**src/rtl/mux2_gate_bank_pkg.sv**
```systemverilog
// rtl/mux2_gate_bank_pkg.sv - shared parameters for the mux-built gate bank
package mux2_gate_bank_pkg;

  // Operand width used when a module or interface is not given one explicitly
  localparam int DEFAULT_WIDTH = 1;

endpackage : mux2_gate_bank_pkg

```
**src/rtl/mux2_gate_bank_if.sv**
```systemverilog
// rtl/mux2_gate_bank_if.sv - operand/result bundle between a driver and the gate bank
interface mux2_gate_bank_if
  import mux2_gate_bank_pkg::*;
#(
  parameter int WIDTH = DEFAULT_WIDTH
);

  logic             in_valid;
  logic [WIDTH-1:0] a;
  logic [WIDTH-1:0] b;
  logic             out_valid;
  logic [WIDTH-1:0] y_and;
  logic [WIDTH-1:0] y_nand;
  logic [WIDTH-1:0] y_not;

  // Driver side: presents operands, observes registered results
  modport master (
    output in_valid, a, b,
    input  out_valid, y_and, y_nand, y_not
  );

  // Gate bank side: accepts operands, returns registered results
  modport slave (
    input  in_valid, a, b,
    output out_valid, y_and, y_nand, y_not
  );

endinterface : mux2_gate_bank_if

```
**src/rtl/mux2_gate_bank_gates.sv**
```systemverilog
// rtl/mux2_gate_bank_gates.sv - NOT, AND and NAND wrappers built only from mux2
module not_gate
  import mux2_gate_bank_pkg::*;
#(
  parameter int WIDTH = DEFAULT_WIDTH
) (
  input  logic [WIDTH-1:0] a,
  output logic [WIDTH-1:0] y
);

  localparam logic [WIDTH-1:0] ZERO = '0;
  localparam logic [WIDTH-1:0] ONE  = '1;

  // a=1 picks 0, a=0 picks 1
  mux2 #(.WIDTH(WIDTH)) u_mux (
    .sel (a),
    .d1  (ZERO),
    .d0  (ONE),
    .y   (y)
  );

endmodule : not_gate

module and_gate
  import mux2_gate_bank_pkg::*;
#(
  parameter int WIDTH = DEFAULT_WIDTH
) (
  input  logic [WIDTH-1:0] a,
  input  logic [WIDTH-1:0] b,
  output logic [WIDTH-1:0] y
);

  localparam logic [WIDTH-1:0] ZERO = '0;

  // a=1 passes b through, a=0 forces 0
  mux2 #(.WIDTH(WIDTH)) u_mux (
    .sel (a),
    .d1  (b),
    .d0  (ZERO),
    .y   (y)
  );

endmodule : and_gate

module nand_gate
  import mux2_gate_bank_pkg::*;
#(
  parameter int WIDTH = DEFAULT_WIDTH
) (
  input  logic [WIDTH-1:0] a,
  input  logic [WIDTH-1:0] b,
  output logic [WIDTH-1:0] y
);

  localparam logic [WIDTH-1:0] ZERO = '0;
  localparam logic [WIDTH-1:0] ONE  = '1;

  logic [WIDTH-1:0] b_n;

  // First level: invert b with a mux-built NOT
  mux2 #(.WIDTH(WIDTH)) u_inv_b (
    .sel (b),
    .d1  (ZERO),
    .d0  (ONE),
    .y   (b_n)
  );

  // Second level: a=1 passes NOT b, a=0 forces 1; this is the deepest path
  mux2 #(.WIDTH(WIDTH)) u_sel (
    .sel (a),
    .d1  (b_n),
    .d0  (ONE),
    .y   (y)
  );

endmodule : nand_gate

```
**src/rtl/mux2_gate_bank_mux2.sv**
```systemverilog
// rtl/mux2_gate_bank_mux2.sv - bitwise 2:1 multiplexer, the only primitive of the gate library
module mux2
  import mux2_gate_bank_pkg::*;
#(
  parameter int WIDTH = DEFAULT_WIDTH
) (
  input  logic [WIDTH-1:0] sel,
  input  logic [WIDTH-1:0] d1,
  input  logic [WIDTH-1:0] d0,
  output logic [WIDTH-1:0] y
);

  // Each bit selects independently; X on sel propagates per ?: semantics
  for (genvar i = 0; i < WIDTH; i++) begin : g_bit
    assign y[i] = sel[i] ? d1[i] : d0[i];
  end

endmodule : mux2

```
**src/rtl/mux2_gate_bank.sv**
```systemverilog
// rtl/mux2_gate_bank.sv - registered bank of mux-built AND, NAND and NOT with valid strobe
module mux2_gate_bank
  import mux2_gate_bank_pkg::*;
#(
  parameter int WIDTH = DEFAULT_WIDTH
) (
  input  logic           clk,
  input  logic           rst,
  mux2_gate_bank_if.slave bus
);

  logic [WIDTH-1:0] and_c;
  logic [WIDTH-1:0] nand_c;
  logic [WIDTH-1:0] not_c;

  logic [WIDTH-1:0] y_and_d,  y_and_q;
  logic [WIDTH-1:0] y_nand_d, y_nand_q;
  logic [WIDTH-1:0] y_not_d,  y_not_q;
  logic             valid_d,  valid_q;

  and_gate #(.WIDTH(WIDTH)) u_and (
    .a (bus.a),
    .b (bus.b),
    .y (and_c)
  );

  nand_gate #(.WIDTH(WIDTH)) u_nand (
    .a (bus.a),
    .b (bus.b),
    .y (nand_c)
  );

  not_gate #(.WIDTH(WIDTH)) u_not (
    .a (bus.a),
    .y (not_c)
  );

  // Load new results on an accepted sample, otherwise hold; valid tracks acceptance
  always_comb begin
    y_and_d  = y_and_q;
    y_nand_d = y_nand_q;
    y_not_d  = y_not_q;
    valid_d  = bus.in_valid;
    if (bus.in_valid) begin
      y_and_d  = and_c;
      y_nand_d = nand_c;
      y_not_d  = not_c;
    end
  end

  // Result and valid registers; reset wins over a same-edge sample
  always_ff @(posedge clk) begin
    if (rst) begin
      y_and_q  <= '0;
      y_nand_q <= '0;
      y_not_q  <= '0;
      valid_q  <= 1'b0;
    end else begin
      y_and_q  <= y_and_d;
      y_nand_q <= y_nand_d;
      y_not_q  <= y_not_d;
      valid_q  <= valid_d;
    end
  end

  assign bus.y_and     = y_and_q;
  assign bus.y_nand    = y_nand_q;
  assign bus.y_not     = y_not_q;
  assign bus.out_valid = valid_q;

endmodule : mux2_gate_bank

```
**src/flat_wrapper.sv**
```systemverilog
// flat-port wrapper written by rule: the top's interface ports become plain ports
module mux2_gate_bank_flat import mux2_gate_bank_pkg::*;
#(
  parameter int WIDTH = DEFAULT_WIDTH
)
  (clk, rst, bus_in_valid, bus_a, bus_b, bus_out_valid, bus_y_and, bus_y_nand, bus_y_not);
  mux2_gate_bank_if #(.WIDTH(WIDTH)) bus_i ();
  input  logic clk;
  input  logic rst;
  input wire logic [$bits(bus_i.in_valid)-1:0] bus_in_valid;
  input wire logic [$bits(bus_i.a)-1:0] bus_a;
  input wire logic [$bits(bus_i.b)-1:0] bus_b;
  output wire logic [$bits(bus_i.out_valid)-1:0] bus_out_valid;
  output wire logic [$bits(bus_i.y_and)-1:0] bus_y_and;
  output wire logic [$bits(bus_i.y_nand)-1:0] bus_y_nand;
  output wire logic [$bits(bus_i.y_not)-1:0] bus_y_not;
  assign bus_i.in_valid = bus_in_valid;
  assign bus_i.a = bus_a;
  assign bus_i.b = bus_b;
  assign bus_out_valid = bus_i.out_valid;
  assign bus_y_and = bus_i.y_and;
  assign bus_y_nand = bus_i.y_nand;
  assign bus_y_not = bus_i.y_not;
  mux2_gate_bank #(.WIDTH(WIDTH)) u_core (.clk(clk), .rst(rst), .bus(bus_i));
endmodule
```
**config.mk**
```make
export PLATFORM = ihp-sg13g2
export DESIGN_NAME = mux2_gate_bank_flat
export DESIGN_NICKNAME = d
export VERILOG_FILES = /design/src/rtl/mux2_gate_bank_pkg.sv /design/src/rtl/mux2_gate_bank_if.sv /design/src/rtl/mux2_gate_bank_gates.sv /design/src/rtl/mux2_gate_bank_mux2.sv /design/src/rtl/mux2_gate_bank.sv /design/src/flat_wrapper.sv
export SDC_FILE = /design/constraint.sdc
export NUM_CORES = 1
export LEC_CHECK = 0
export BUFFER_PORTS_ARGS = -buffer_cell sg13g2_buf_4
export CAP_MARGIN = 40
export CORE_AREA = 18 18 81 84
export DETAILED_ROUTE_END_ITERATION = 8
export DIE_AREA = 0 0 99 102
export MAX_ROUTING_LAYER = Metal4
export PLACE_DENSITY = 0.3
export SLEW_MARGIN = 15
export SYNTH_ARGS = -nofsm -noshare
export SYNTH_HDL_FRONTEND = slang
export SYNTH_SLANG_ARGS = --single-unit
```
**constraint.sdc**
```tcl
create_clock -name clk -period 1.37 [get_ports clk]
set_clock_uncertainty 0.1 [all_clocks]
set_input_delay 0.274 -clock clk [delete_from_list [all_inputs] [get_ports clk]]
set_output_delay 0.274 -clock clk [all_outputs]
set_load 0.01 [all_outputs]
```
==> flow_summary.html, run 1 <==
<table>
<tr><th>Metric</th><th>Value</th></tr>
<tr><th colspan="2">Logic synthesis</th></tr>
<tr><td>Compound-cell area share of the yosys netlist</td><td>under 10%</td></tr>
<tr><td>Mux contribution to synthesized area</td><td>0%</td></tr>
<tr><td>Synthesized-area fraction occupied by and/or/nand/nor cells</td><td>approximately 18%</td></tr>
<tr><td>Proportion of synthesized chip area in sequential cells</td><td>about two thirds</td></tr>
<tr><td>Main combinational cell family by area after synthesis</td><td>simple AND/OR/NAND/NOR gates</td></tr>
<tr><td>Cells after Synth</td><td>15</td></tr>
<tr><td>Total standard cell area after synthesis</td><td>a little under 300 um2</td></tr>
<tr><td>Average footprint of a synthesized cell</td><td>between 15 and 20 um2</td></tr>
<tr><td>Number of warning messages in the yosys log</td><td>1</td></tr>
<tr><td>Register bit total from synthesis</td><td>4</td></tr>
<tr><td>Fraction of synthesized cell area in xor and xnor cells</td><td>0%</td></tr>
<tr><td>Distinct cell type count after synthesis</td><td>10</td></tr>
<tr><th colspan="2">Clock network</th></tr>
<tr><td># resized after CTS</td><td>0</td></tr>
<tr><td>Post-CTS Hold Buffers</td><td>0</td></tr>
<tr><td>Num CTS Buffers</td><td>3</td></tr>
<tr><td>CTS clk-pin slew, worst paths</td><td>approximately 0.03 ns</td></tr>
<tr><td>Clock root cell</td><td>sg13g2_buf_2</td></tr>
<tr><td>H-tree level count</td><td>1</td></tr>
<tr><td>Clk sinks</td><td>4</td></tr>
<tr><td>Number of buffers added for setup after CTS</td><td>0</td></tr>
<tr><td>Worst-skew pair later-pin latency</td><td>approximately 0.13 ns</td></tr>
<tr><td>Clock Path Buffers</td><td>2</td></tr>
<tr><td>Clock tree from TritonCTS</td><td>built</td></tr>
<tr><th colspan="2">STA</th></tr>
<tr><td>Fin crit period</td><td>a little under 0.8 ns</td></tr>
<tr><td>Max-fanout violation count</td><td>0</td></tr>
<tr><td>Hold violation total from the final report</td><td>0</td></tr>
<tr><td># setup viols final</td><td>0</td></tr>
<tr><td>Measured slew at the worst slew-check pin</td><td>between 0.09 and 0.1 ns</td></tr>
<tr><td>Pins Over Slew Limit</td><td>0</td></tr>
<tr><td>Final cycle utilization of the critical path</td><td>around 58%</td></tr>
<tr><td>Unrepaired setup endpoints after global routing</td><td>false</td></tr>
<tr><td>Final total negative setup slack</td><td>0 ns</td></tr>
<tr><td>F_max</td><td>around 1300 MHz</td></tr>
<tr><td>Slew headroom</td><td>about 96%</td></tr>
<tr><td>Worst Setup Slack, final</td><td>0.5762 ns</td></tr>
<tr><th colspan="2">Global route</th></tr>
<tr><td>Overall routing resource usage</td><td>approximately 1.5%</td></tr>
<tr><td>Number of global-route vias before repair</td><td>between 100 and 150</td></tr>
<tr><td>Maximum number of pins on one net before global-route repair</td><td>6</td></tr>
<tr><td>Total grt overflow</td><td>0</td></tr>
<tr><td>Most Used Layer, Global Route</td><td>Metal2</td></tr>
<tr><td>Metal2 capacity usage during global routing</td><td>about 3.1%</td></tr>
<tr><td>Routing usage on Metal3</td><td>around 1.6%</td></tr>
<tr><td>Initial antenna violation count</td><td>0</td></tr>
<tr><td>Metal4 Usage GRT</td><td>0%</td></tr>
<tr><td>First-pass GRT wire length</td><td>1029 um</td></tr>
<tr><th colspan="2">Critical path</th></tr>
<tr><td>CP endpoint kind</td><td>output pin</td></tr>
<tr><td>Category of the critical setup timing path</td><td>register to output pin</td></tr>
<tr><td>Crit path buf inv count</td><td>1</td></tr>
<tr><td>Startpoint Class</td><td>register</td></tr>
<tr><td>Signal arrival time at the worst endpoint</td><td>approximately 0.42 ns</td></tr>
<tr><td>Worst path required time</td><td>1.00 ns</td></tr>
<tr><td>Crit path max-delay cell type</td><td>sg13g2_dfrbpq_1</td></tr>
<tr><td>Critical path's top delay family</td><td>flip-flops</td></tr>
<tr><td>Sequence of cells on the critical path</td><td>buf_4</td></tr>
<tr><td>Maximum fanout encountered on the critical timing path</td><td>2</td></tr>
<tr><td>Launching instance or port of the critical path</td><td>u_core.bus.y_and</td></tr>
<tr><td>Delay of the slowest cell on the worst path</td><td>around 0.19 ns</td></tr>
<tr><td>Reg2reg start</td><td>u_core.bus.y_nand</td></tr>
<tr><th colspan="2">Floorplan</th></tr>
<tr><td>Die W</td><td>approximately 100 um</td></tr>
<tr><td>Number of tap instances</td><td>0</td></tr>
<tr><td>Initial core utilization</td><td>7.195%</td></tr>
<tr><td>Chip height</td><td>102 um</td></tr>
<tr><td>Std-Cell Core Area</td><td>4010 um2</td></tr>
<tr><td>Die Area</td><td>between 10,000 and 15,000 um2</td></tr>
<tr><td>Number of top-level pins</td><td>9</td></tr>
<tr><td>FP Rows</td><td>17</td></tr>
<tr><th colspan="2">Detailed routing</th></tr>
<tr><td>Starting DRT DRC Count</td><td>7</td></tr>
<tr><td>Drt total wl</td><td>slightly above 600 um</td></tr>
<tr><td>Number of DRC violations after detailed routing</td><td>0</td></tr>
<tr><td>Via-per-instance ratio</td><td>4.138</td></tr>
<tr><td>Average wire length per cell after detail routing</td><td>between 20 and 25 um</td></tr>
<tr><td>Antenna viol nets, final</td><td>0</td></tr>
<tr><td>First-pass DRT Iterations</td><td>2</td></tr>
<tr><td>Overall via count from detail_route</td><td>120</td></tr>
<tr><th colspan="2">Cells and area</th></tr>
<tr><td>Fraction of final layout cells sized beyond drive strength 1</td><td>between 30% and 40%</td></tr>
<tr><td># nets final</td><td>36</td></tr>
<tr><td>Area growth from synthesis to layout</td><td>57.23%</td></tr>
<tr><td>Design Area, Final</td><td>453.6 um2</td></tr>
<tr><td>Antenna Diode Count</td><td>0</td></tr>
<tr><td>Most common library cell in the layout ignoring fill and taps</td><td>sg13g2_buf_4</td></tr>
<tr><td>Most used cells in the layout excluding fill and tap cells</td><td>sg13g2_buf_4, sg13g2_dfrbpq_1, sg13g2_tiehi</td></tr>
<tr><th colspan="2">Placement</th></tr>
<tr><td>Buffers on Ports</td><td>8</td></tr>
<tr><td>Routability cong.</td><td>0.5333</td></tr>
<tr><td>Post-placement cell area</td><td>around 430 um2</td></tr>
<tr><td>Post-place setup slack</td><td>around 0.6 ns</td></tr>
<tr><td>Placed wire-length estimate</td><td>about 540 um</td></tr>
<tr><th colspan="2">Min path</th></tr>
<tr><td>Startpoint of the worst hold path</td><td>rst</td></tr>
<tr><td>Path type of the worst min-delay path</td><td>primary input to register</td></tr>
<tr><th colspan="2">Outcome</th></tr>
<tr><td>Outcome</td><td>finished clean</td></tr>
<tr><th colspan="2">Pwr</th></tr>
<tr><td>P per Cell Area</td><td>roughly 570 nW/um2</td></tr>
<tr><td>Total leakage power</td><td>~220 nW</td></tr>
<tr><td>Max IR drop VDD</td><td>0.7117 mV</td></tr>
<tr><th colspan="2">Job</th></tr>
<tr><td>Number of maximum-capacitance constraint violations</td><td>0</td></tr>
</table>
==> per-stage QoR <==
| stage | util, % | power [mW] | std cells | hold WS [ns] |
|---|---|---|---|---|
| 2_1_floorplan | - | 0.1750 | 18 | 0.2002 |
| 3_3_place_gp | 10.63 | 0.1926 | 26 | 0.2047 |
| 3_5_place_dp | 10.63 | 0.1924 | 26 | 0.2020 |
| 4_1_cts | 11.31 | 0.2632 | 29 | 0.1756 |
| 5_1_grt | 11.31 | 0.2746 | 29 | 0.1756 |
| 6_report | 11.31 | 0.2602 | 29 | 0.1754 |
==> report_power, final <==
part	switching (mW)	total (mW)	internal [mW]
Sequential	0.00186	0.167	0.165
Clock	0.0272	0.0700	0.0426
Combinational	0.00908	0.0233	0.0142
Total	0.0381	0.260	0.222
==> worst paths after layout <==
| check | endpoint | slack (ns) | depth (start not counted) |
|---|---|---|---|
| hold reg to reg | u_core.bus.y_nand | 0.20 | 2 |
| setup / recovery | bus_y_and | 0.58 | 1 |
| hold / removal | u_core.bus.out_valid | 0.18 | 2 |
| setup reg to reg | u_core.bus.y_nand | 0.79 | 2 |
==> synthesized netlist by cell type <==
cell | instances | area, um2
sg13g2_inv_1 | 2 | 10.89
sg13g2_a221oi_1 | 1 | 14.52
sg13g2_nor2_1 | 2 | 14.52
sg13g2_tiehi | 1 | 7.258
sg13g2_a21oi_1 | 1 | 9.072
sg13g2_dfrbpq_1 | 4 | 196.0
sg13g2_nand3_1 | 1 | 9.072
sg13g2_and2_1 | 1 | 9.072
sg13g2_nand2b_1 | 1 | 9.072
sg13g2_nor3_1 | 1 | 9.072
==> flip-flops by register name, summed over array words and instances, names as in the netlist <==
signal and cells:
u_core.bus.out_valid 1, u_core.bus.y_and 1, u_core.bus.y_nand 1, u_core.bus.y_not 1
==> metal layers <==
| metal | part of all wire, % | wire [um] |
|---|---|---|
| Metal4 | 0 | 0 |
| Metal3 | 37 | 223 |
| Metal5 | 0 | 0 |
| Metal2 | 63 | 386 |
==> kinds of logic (layout without fill, tap and decap cells) <==
kind of cell / Yosys count / count (layout)
AO/OA/AOI/OAI: 2 / 2
flip-flops: 4 / 4
other: 1 / 4
buffers and inverters: 2 / 13
AND/OR/NAND/NOR: 6 / 6
==> area by class of cell <==
cell class | instances | area, um2
clock buffers | 3 | 27.22
fillers | 319 | 3556
multi-input cells | 8 | 74.39
flip-flops and latches | 4 | 196.0
tie cells | 4 | 29.03
repair buffers | 8 | 116.1
inverters | 2 | 10.89
(Power assumes the default switching activity.)
==> run 2: changes to the inputs <==
- ABC_AREA: default -> 1
- clock period: 1.37 -> 0.8 ns (I/O delays scaled with it)
==> run 2 against run 1 <==
Compared with the run above: count of clock-buffer cells in the layout did not move; flip-flop and latch count is the same; via count increased by 5.0%; non-clock buffer count did not move; global-route usage fell by 0.058 points; core utilization hardly changed; sequential share of layout area shrank 0.17 points; area after synthesis is 0.63% higher; design area up 0.40%; clock power grew 73%; first-iteration DRC count down 43%; largest cell class unchanged; largest power group unchanged.
==> flow_summary.html, run 2 <==
<table>
<tr><th>Metric</th><th>Value</th></tr>
<tr><th colspan="2">STA</th></tr>
<tr><td>Max-fanout violation count</td><td>0</td></tr>
<tr><td>Unrepaired setup endpoints after global routing</td><td>false</td></tr>
<tr><td>Hold violation total from the final report</td><td>0</td></tr>
<tr><td>F_max</td><td>1456 MHz</td></tr>
<tr><td>Final-layout worst hold slack</td><td>between 0.05 and 0.06 ns</td></tr>
<tr><td>Fin crit period</td><td>0.6868 ns</td></tr>
<tr><td>Slew headroom</td><td>a little over nine tenths</td></tr>
<tr><td>Pins Over Slew Limit</td><td>0</td></tr>
<tr><td>Measured slew at the worst slew-check pin</td><td>around 0.091 ns</td></tr>
<tr><td>Final cycle utilization of the critical path</td><td>approximately 86%</td></tr>
<tr><td>Final total negative setup slack</td><td>0 ns</td></tr>
<tr><td>Worst Setup Slack, final</td><td>approximately 0.11 ns</td></tr>
<tr><td># setup viols final</td><td>0</td></tr>
<tr><th colspan="2">Pwr</th></tr>
<tr><td>P per Cell Area</td><td>approximately 980 nW/um2</td></tr>
<tr><td>Total leakage power</td><td>between 200 and 250 nW</td></tr>
<tr><td>Max IR drop VDD</td><td>0.3425 mV</td></tr>
<tr><th colspan="2">Cells and area</th></tr>
<tr><td>Antenna Diode Count</td><td>0</td></tr>
<tr><td>Design Area, Final</td><td>~460 um2</td></tr>
<tr><td>Fraction of final layout cells sized beyond drive strength 1</td><td>between 30% and 40%</td></tr>
<tr><td>Area growth from synthesis to layout</td><td>56.87%</td></tr>
<tr><td>Most used cells in the layout excluding fill and tap cells</td><td>sg13g2_buf_4, sg13g2_dfrbpq_1, sg13g2_tiehi</td></tr>
<tr><td>Sequential Area</td><td>about 200 um2</td></tr>
<tr><td>Share of the core filled with cells</td><td>roughly 11%</td></tr>
<tr><td># nets final</td><td>37</td></tr>
<tr><td>Multi-input logic area</td><td>76.20 um2</td></tr>
<tr><td>Number of inserted filler cells in the final layout</td><td>about 320</td></tr>
<tr><td>Most common library cell in the layout ignoring fill and taps</td><td>sg13g2_buf_4</td></tr>
<tr><th colspan="2">Critical path</th></tr>
<tr><td>Destination of the worst register-to-register timing path</td><td>u_core.bus.y_and</td></tr>
<tr><td>Reg2reg start</td><td>u_core.bus.y_and</td></tr>
<tr><td>Critical path's top delay family</td><td>flip-flops</td></tr>
<tr><td>Sequence of cells on the critical path</td><td>buf_4</td></tr>
<tr><td>Startpoint Class</td><td>register</td></tr>
<tr><td>Crit path buf inv count</td><td>1</td></tr>
<tr><td>Delay of the slowest cell on the worst path</td><td>0.19 ns</td></tr>
<tr><td>Signal arrival time at the worst endpoint</td><td>0.43 ns</td></tr>
<tr><td>Worst path required time</td><td>around 0.54 ns</td></tr>
<tr><td>Crit path max-delay cell type</td><td>sg13g2_dfrbpq_1</td></tr>
<tr><td>Maximum fanout encountered on the critical timing path</td><td>2</td></tr>
<tr><td>CP endpoint kind</td><td>output pin</td></tr>
<tr><td>Register-to-register path setup slack</td><td>roughly 0.26 ns</td></tr>
<tr><td>Worst Reg2Reg Path Length in Cells</td><td>2</td></tr>
<tr><td>Category of the critical setup timing path</td><td>register to output pin</td></tr>
<tr><th colspan="2">Min path</th></tr>
<tr><td>Hold depth</td><td>2</td></tr>
<tr><td>Path type of the worst min-delay path</td><td>primary input to register</td></tr>
<tr><td>Startpoint of the worst hold path</td><td>rst</td></tr>
<tr><td>Endpoint, Worst Hold</td><td>u_core.bus.y_and</td></tr>
<tr><th colspan="2">Logic synthesis</th></tr>
<tr><td>Main combinational cell family by area after synthesis</td><td>simple AND/OR/NAND/NOR gates</td></tr>
<tr><td>Distinct cell type count after synthesis</td><td>9</td></tr>
<tr><td>Dominant cells by area after synthesis</td><td>sg13g2_dfrbpq_1, sg13g2_nor2b_1, sg13g2_o21ai_1, sg13g2_nand2_1, sg13g2_inv_1</td></tr>
<tr><td>Number of warning messages in the yosys log</td><td>1</td></tr>
<tr><td>Post-synth top cells</td><td>sg13g2_dfrbpq_1, sg13g2_inv_1, sg13g2_nand2_1, sg13g2_nor2b_1, sg13g2_o21ai_1</td></tr>
<tr><td>Mux contribution to synthesized area</td><td>0%</td></tr>
<tr><td>Cells after Synth</td><td>16</td></tr>
<tr><td>Flip-flop cell with the highest count after synthesis</td><td>sg13g2_dfrbpq_1</td></tr>
<tr><td>Compound-cell area share of the yosys netlist</td><td>about a tenth</td></tr>
<tr><td>Fraction of synthesized cell area in xor and xnor cells</td><td>0%</td></tr>
<tr><td>Proportion of synthesized chip area in sequential cells</td><td>roughly two thirds</td></tr>
<tr><td>Average footprint of a synthesized cell</td><td>approximately 18 um2</td></tr>
<tr><td>Most used standard cell by instance count after synthesis</td><td>sg13g2_dfrbpq_1</td></tr>
<tr><td>Register bit total from synthesis</td><td>4</td></tr>
<tr><td>Synthesized-area fraction occupied by and/or/nand/nor cells</td><td>approximately 17%</td></tr>
<tr><td>Total standard cell area after synthesis</td><td>290.3 um2</td></tr>
<tr><td>Share of the synthesized area in the top cell type</td><td>about two thirds</td></tr>
<tr><td>Leading area contributor after synthesis</td><td>sg13g2_dfrbpq_1</td></tr>
<tr><th colspan="2">Floorplan</th></tr>
<tr><td>Chip height</td><td>~100 um</td></tr>
<tr><td>Std-Cell Core Area</td><td>~4000 um2</td></tr>
<tr><td>FP Rows</td><td>17</td></tr>
<tr><td>Number of tap instances</td><td>0</td></tr>
<tr><td>Die W</td><td>approximately 100 um</td></tr>
<tr><td>Number of top-level pins</td><td>9</td></tr>
<tr><td>Initial core utilization</td><td>7.240%</td></tr>
<tr><td>Die Area</td><td>around 10,000 um2</td></tr>
<tr><th colspan="2">Detailed routing</th></tr>
<tr><td>Drt total wl</td><td>between 500 and 600 um</td></tr>
<tr><td>Overall via count from detail_route</td><td>between 100 and 150</td></tr>
<tr><td>Number of DRC violations after detailed routing</td><td>0</td></tr>
<tr><td>Average wire length per cell after detail routing</td><td>slightly below 20 um</td></tr>
<tr><td>Antenna viol nets, final</td><td>0</td></tr>
<tr><td>Starting DRT DRC Count</td><td>4</td></tr>
<tr><td>First-pass DRT Iterations</td><td>2</td></tr>
<tr><td>Via-per-instance ratio</td><td>4.200</td></tr>
<tr><th colspan="2">Global route</th></tr>
<tr><td>Routing usage on Metal3</td><td>about 1.4%</td></tr>
<tr><td>Overall routing resource usage</td><td>around 1.5%</td></tr>
<tr><td>Most Used Layer, Global Route</td><td>Metal2</td></tr>
<tr><td>First-pass GRT wire length</td><td>986 um</td></tr>
<tr><td>Metal4 Usage GRT</td><td>0%</td></tr>
<tr><td>Metal2 capacity usage during global routing</td><td>between 3 and 4%</td></tr>
<tr><td>Number of global-route vias before repair</td><td>147</td></tr>
<tr><td>Total grt overflow</td><td>0</td></tr>
<tr><td>Maximum number of pins on one net before global-route repair</td><td>6</td></tr>
<tr><td>Initial antenna violation count</td><td>0</td></tr>
<tr><th colspan="2">Clock network</th></tr>
<tr><td>Clock root cell</td><td>sg13g2_buf_2</td></tr>
<tr><td>Number of buffers added for setup after CTS</td><td>0</td></tr>
<tr><td>Num CTS Buffers</td><td>3</td></tr>
<tr><td>Clock tree from TritonCTS</td><td>built</td></tr>
<tr><td>Post-CTS Hold Buffers</td><td>0</td></tr>
<tr><td>Clk sinks</td><td>4</td></tr>
<tr><td>H-tree level count</td><td>1</td></tr>
<tr><td>Clock Path Buffers</td><td>2</td></tr>
<tr><td>CTS clk-pin slew, worst paths</td><td>0.03 ns</td></tr>
<tr><td># resized after CTS</td><td>0</td></tr>
<tr><td>Worst-skew pair later-pin latency</td><td>about 0.13 ns</td></tr>
<tr><th colspan="2">Placement</th></tr>
<tr><td>Placed wire-length estimate</td><td>roughly 550 um</td></tr>
<tr><td>Post-place setup slack</td><td>roughly 0.13 ns</td></tr>
<tr><td>Post-placement cell area</td><td>428.2 um2</td></tr>
<tr><td>Buffers on Ports</td><td>8</td></tr>
<tr><td>Routability cong.</td><td>0.5333</td></tr>
<tr><th colspan="2">Job</th></tr>
<tr><td>Number of maximum-capacitance constraint violations</td><td>0</td></tr>
<tr><th colspan="2">Outcome</th></tr>
<tr><td>Outcome</td><td>finished clean</td></tr>
</table>
-- run 2: cell count changes after synthesis --
cell,previous run,this run
sg13g2_o21ai_1,0,2
sg13g2_nor2b_1,0,2
sg13g2_and2_1,1,0
sg13g2_a221oi_1,1,0
sg13g2_nand2b_1,1,0
sg13g2_nor3_1,1,0
sg13g2_nor2_1,2,1
sg13g2_nand2_1,0,2
-- run 2: cell type report --
| type | count | area share, % |
|---|---|---|
| clock buffer | 3 | 5.976 |
| timing repair buffer | 8 | 25.50 |
| tie | 4 | 6.375 |
| inverter | 2 | 2.390 |
| sequential | 4 | 43.03 |
| multi-input combinational | 9 | 16.73 |
-- run 2: layer usage --
layer   wire length (um)  vias up
Metal3               202        0
Metal2               389       49
Metal1                 -       77
Metal5                 0        -
Metal4                 0        0
-- run 2: cells by family after synthesis --
logic type,after synthesis
AO/OA/AOI/OAI,3
buffers and inverters,2
flip-flops,4
other,1
AND/OR/NAND/NOR,6
-- run 2: stage by stage --
stage	total power, mW	cells
after detailed placement	0.3292	27
after global routing	0.4746	30
after floorplan	0.2999	19
after global placement	0.3294	27
after CTS	0.4516	30
final	0.4469	30
-- run 2: report_power, final --
group,internal (mW),switching [mW],total (mW)
combinational,0.0241,0.0156,0.0396
sequential,0.283,0.00374,0.286
clock,0.0730,0.0476,0.121
-- run 2: worst max-delay path by stage --
stage | to | startpoint | cells after the start
after floorplan | u_core.bus.y_nand | bus_b | 2
after global placement | u_core.bus.y_nand | bus_in_valid | 3
after detailed placement | u_core.bus.y_nand | bus_in_valid | 3
after CTS | bus_y_and | u_core.bus.y_and | 1
after global routing | bus_y_nand | u_core.bus.y_nand | 1
final | bus_y_not | u_core.bus.y_not | 1
==> run 3: changes to the inputs <==
--- a/config.mk
+++ b/config.mk
@@ -15,2 +15,3 @@
 export PLACE_DENSITY = 0.3
+export RECOVER_POWER = 25
 export SLEW_MARGIN = 15
==> constraint.sdc (replaced) <==
create_clock -name clk -period 0.8 [get_ports clk]
set_clock_uncertainty 0.1 [all_clocks]
set_input_delay 0.08 -clock clk [delete_from_list [all_inputs] [get_ports clk]]
set_output_delay 0.08 -clock clk [all_outputs]
set_load 0.01 [all_outputs]
==> run 3 against run 2 <==
Compared with the run above: maximum frequency shrank 8.6%; sequential share of layout area shrank 0.84 points; final cell count grew 3.3%; clock power is essentially flat; largest cell class unchanged; largest power group unchanged.
==> flow_summary.html, run 3 (same netlist as run 2, synthesis figures left out) <==
<table>
<tr><th>Metric</th><th>Value</th></tr>
<tr><th colspan="2">Detailed routing</th></tr>
<tr><td>Antenna viol nets, final</td><td>0</td></tr>
<tr><td>Via-per-instance ratio</td><td>around 4.2</td></tr>
<tr><td>Length of routed Metal3 wiring</td><td>202 um</td></tr>
<tr><td>Drt total wl</td><td>612 um</td></tr>
<tr><td>Starting DRT DRC Count</td><td>0</td></tr>
<tr><td>Metal4 layer wire length in the routed design</td><td>0 um</td></tr>
<tr><td>Metal2 wire length</td><td>410 um</td></tr>
<tr><td>Overall via count from detail_route</td><td>~130</td></tr>
<tr><td>Number of DRC violations after detailed routing</td><td>0</td></tr>
<tr><td>Average wire length per cell after detail routing</td><td>around 20 um</td></tr>
<tr><td>First-pass DRT Iterations</td><td>1</td></tr>
<tr><th colspan="2">STA</th></tr>
<tr><td>Final cycle utilization of the critical path</td><td>a little over nine tenths</td></tr>
<tr><td>Hold violation total from the final report</td><td>0</td></tr>
<tr><td>Measured slew at the worst slew-check pin</td><td>between 0.1 and 0.15 ns</td></tr>
<tr><td>Pins Over Slew Limit</td><td>0</td></tr>
<tr><td>Slew headroom</td><td>95.64%</td></tr>
<tr><td># setup viols final</td><td>0</td></tr>
<tr><td>Max-fanout violation count</td><td>0</td></tr>
<tr><td>Final-layout worst hold slack</td><td>0.02051 ns</td></tr>
<tr><td>F_max</td><td>between 1000 and 1500 MHz</td></tr>
<tr><td>Unrepaired setup endpoints after global routing</td><td>false</td></tr>
<tr><td>Final total negative setup slack</td><td>0 ns</td></tr>
<tr><td>Fin crit period</td><td>0.7515 ns</td></tr>
<tr><th colspan="2">Global route</th></tr>
<tr><td>Initial antenna violation count</td><td>0</td></tr>
<tr><td>First-pass GRT wire length</td><td>approximately 1000 um</td></tr>
<tr><td>Number of global-route vias before repair</td><td>between 100 and 150</td></tr>
<tr><td>Total grt overflow</td><td>0</td></tr>
<tr><td>Maximum number of pins on one net before global-route repair</td><td>6</td></tr>
<tr><td>Overall routing resource usage</td><td>under 10%</td></tr>
<tr><th colspan="2">Clock network</th></tr>
<tr><td>Clock tree from TritonCTS</td><td>built</td></tr>
<tr><td>Clock Path Buffers</td><td>2</td></tr>
<tr><td>Clock root cell</td><td>sg13g2_buf_2</td></tr>
<tr><td>Worst-skew pair later-pin latency</td><td>about 0.13 ns</td></tr>
<tr><td>Clk sinks</td><td>4</td></tr>
<tr><td># resized after CTS</td><td>0</td></tr>
<tr><td>H-tree level count</td><td>1</td></tr>
<tr><td>CTS clk-pin slew, worst paths</td><td>0.03 ns</td></tr>
<tr><td>Num CTS Buffers</td><td>3</td></tr>
<tr><th colspan="2">Floorplan</th></tr>
<tr><td>FP Rows</td><td>17</td></tr>
<tr><td>Number of tap instances</td><td>0</td></tr>
<tr><td>Chip height</td><td>102 um</td></tr>
<tr><td>Std-Cell Core Area</td><td>around 4000 um2</td></tr>
<tr><td>Initial core utilization</td><td>under 10%</td></tr>
<tr><td>Die W</td><td>about 99 um</td></tr>
<tr><td>Number of top-level pins</td><td>9</td></tr>
<tr><td>Die Area</td><td>10,100 um2</td></tr>
<tr><th colspan="2">Cells and area</th></tr>
<tr><td>Sequential Area</td><td>around 200 um2</td></tr>
<tr><td># nets final</td><td>38</td></tr>
<tr><td>Most common library cell in the layout ignoring fill and taps</td><td>sg13g2_buf_4</td></tr>
<tr><td>Most used cells in the layout excluding fill and tap cells</td><td>sg13g2_buf_4, sg13g2_dfrbpq_1, sg13g2_tiehi</td></tr>
<tr><td>Area growth from synthesis to layout</td><td>60.00%</td></tr>
<tr><td>Antenna Diode Count</td><td>0</td></tr>
<tr><td>Fraction of final layout cells sized beyond drive strength 1</td><td>between 20% and 30%</td></tr>
<tr><td>Multi-input logic area</td><td>around 76 um2</td></tr>
<tr><td>Number of inserted filler cells in the final layout</td><td>314</td></tr>
<tr><th colspan="2">Critical path</th></tr>
<tr><td>Sequence of cells on the critical path</td><td>dlygate4sd3_1 &gt; buf_4 &gt; inv_1 &gt; o21ai_1 &gt; nor2b_1</td></tr>
<tr><td>CP endpoint kind</td><td>register</td></tr>
<tr><td>Crit path max-delay cell type</td><td>sg13g2_dlygate4sd3_1</td></tr>
<tr><td>Worst path required time</td><td>about 0.7 ns</td></tr>
<tr><td>Startpoint Class</td><td>primary input</td></tr>
<tr><td>Maximum fanout encountered on the critical timing path</td><td>3</td></tr>
<tr><td>Crit path buf inv count</td><td>3</td></tr>
<tr><td>Category of the critical setup timing path</td><td>primary input to register</td></tr>
<tr><td>Critical path's top delay family</td><td>buffers and inverters</td></tr>
<tr><td>Signal arrival time at the worst endpoint</td><td>roughly 0.67 ns</td></tr>
<tr><td>Delay of the slowest cell on the worst path</td><td>0.36 ns</td></tr>
<tr><th colspan="2">Outcome</th></tr>
<tr><td>Outcome</td><td>finished clean</td></tr>
<tr><th colspan="2">Placement</th></tr>
<tr><td>Buffers on Ports</td><td>8</td></tr>
<tr><td>Placed wire-length estimate</td><td>roughly 560 um</td></tr>
<tr><td>Routability cong.</td><td>0.5333</td></tr>
<tr><th colspan="2">Pwr</th></tr>
<tr><td>Total leakage power</td><td>~220 nW</td></tr>
<tr><td>P per Cell Area</td><td>around 960 nW/um2</td></tr>
<tr><td>Max IR drop VDD</td><td>0.4909 mV</td></tr>
<tr><th colspan="2">Job</th></tr>
<tr><td>Number of maximum-capacitance constraint violations</td><td>0</td></tr>
<tr><th colspan="2">Min path</th></tr>
<tr><td>Path type of the worst min-delay path</td><td>primary input to register</td></tr>
</table>
-- run 3: cell types whose count changed in the layout (fill, tap and decap cells not counted) --
cell | previous run | this run
sg13g2_buf_1 | 0 | 1
sg13g2_buf_4 | 8 | 6
sg13g2_dlygate4sd2_1 | 0 | 1
sg13g2_dlygate4sd3_1 | 0 | 1
-- run 3: final timing paths --
path / from / endpoint / slack, ns / cells past startpoint
max: rst / u_core.bus.y_not / 0.05 / 5
min: bus_in_valid / u_core.bus.out_valid / 0.02 / 3
max reg2reg: u_core.bus.y_and / u_core.bus.y_and / 0.27 / 2
min reg2reg: u_core.bus.y_and / u_core.bus.y_and / 0.21 / 2
-- run 3: layout make-up --
type,count,share of cell area (%)
flip-flops and latches,4,42.19
clock buffers,3,5.859
inverters,2,2.344
repair buffers,9,26.95
tie cells,4,6.250
multi-input cells,9,16.41
-- run 3: stage by stage --
step	std cells	util, %	setup slack, ns	total power [mW]	cell area [um2]
final	31	11.58	0.04851	0.4478	464.5
after detailed placement	27	10.68	0.2139	0.3295	428.2
after CTS	31	11.76	0.04508	0.4555	471.7
after floorplan	19	-	0.2738	0.2999	312.1
after global routing	31	11.58	0.02593	0.4758	464.5
after global placement	27	10.68	0.2167	0.3293	428.2
-- run 3: per-layer routing --
metal	vias to the layer above	GRT usage (%)	part of all wire [%]
Metal5	-	-	0
Metal4	0	0	0
Metal3	0	1.115	33
Metal2	52	3.103	67
Metal1	79	-	-
-- run 3: report_power, final --
part | internal, mW | total [mW] | switching (mW)
sequential | 0.283 | 0.286 | 0.00332
combinational | 0.0252 | 0.0414 | 0.0163
clock | 0.0730 | 0.120 | 0.0471
total | 0.381 | 0.448 | 0.0667
-- run 3: worst reg2reg max path: stages (launching register included) --
cell and delay, ns:
sg13g2_dfrbpq_1 0.19, sg13g2_nand2_1 0.06, sg13g2_a21oi_1 0.07
-- run 3: timing repair --
action / CTS / global route
setup buffers: 0 / 0
hold buffers: 1 / 0
endpoints found under the hold margin: 2 / 0
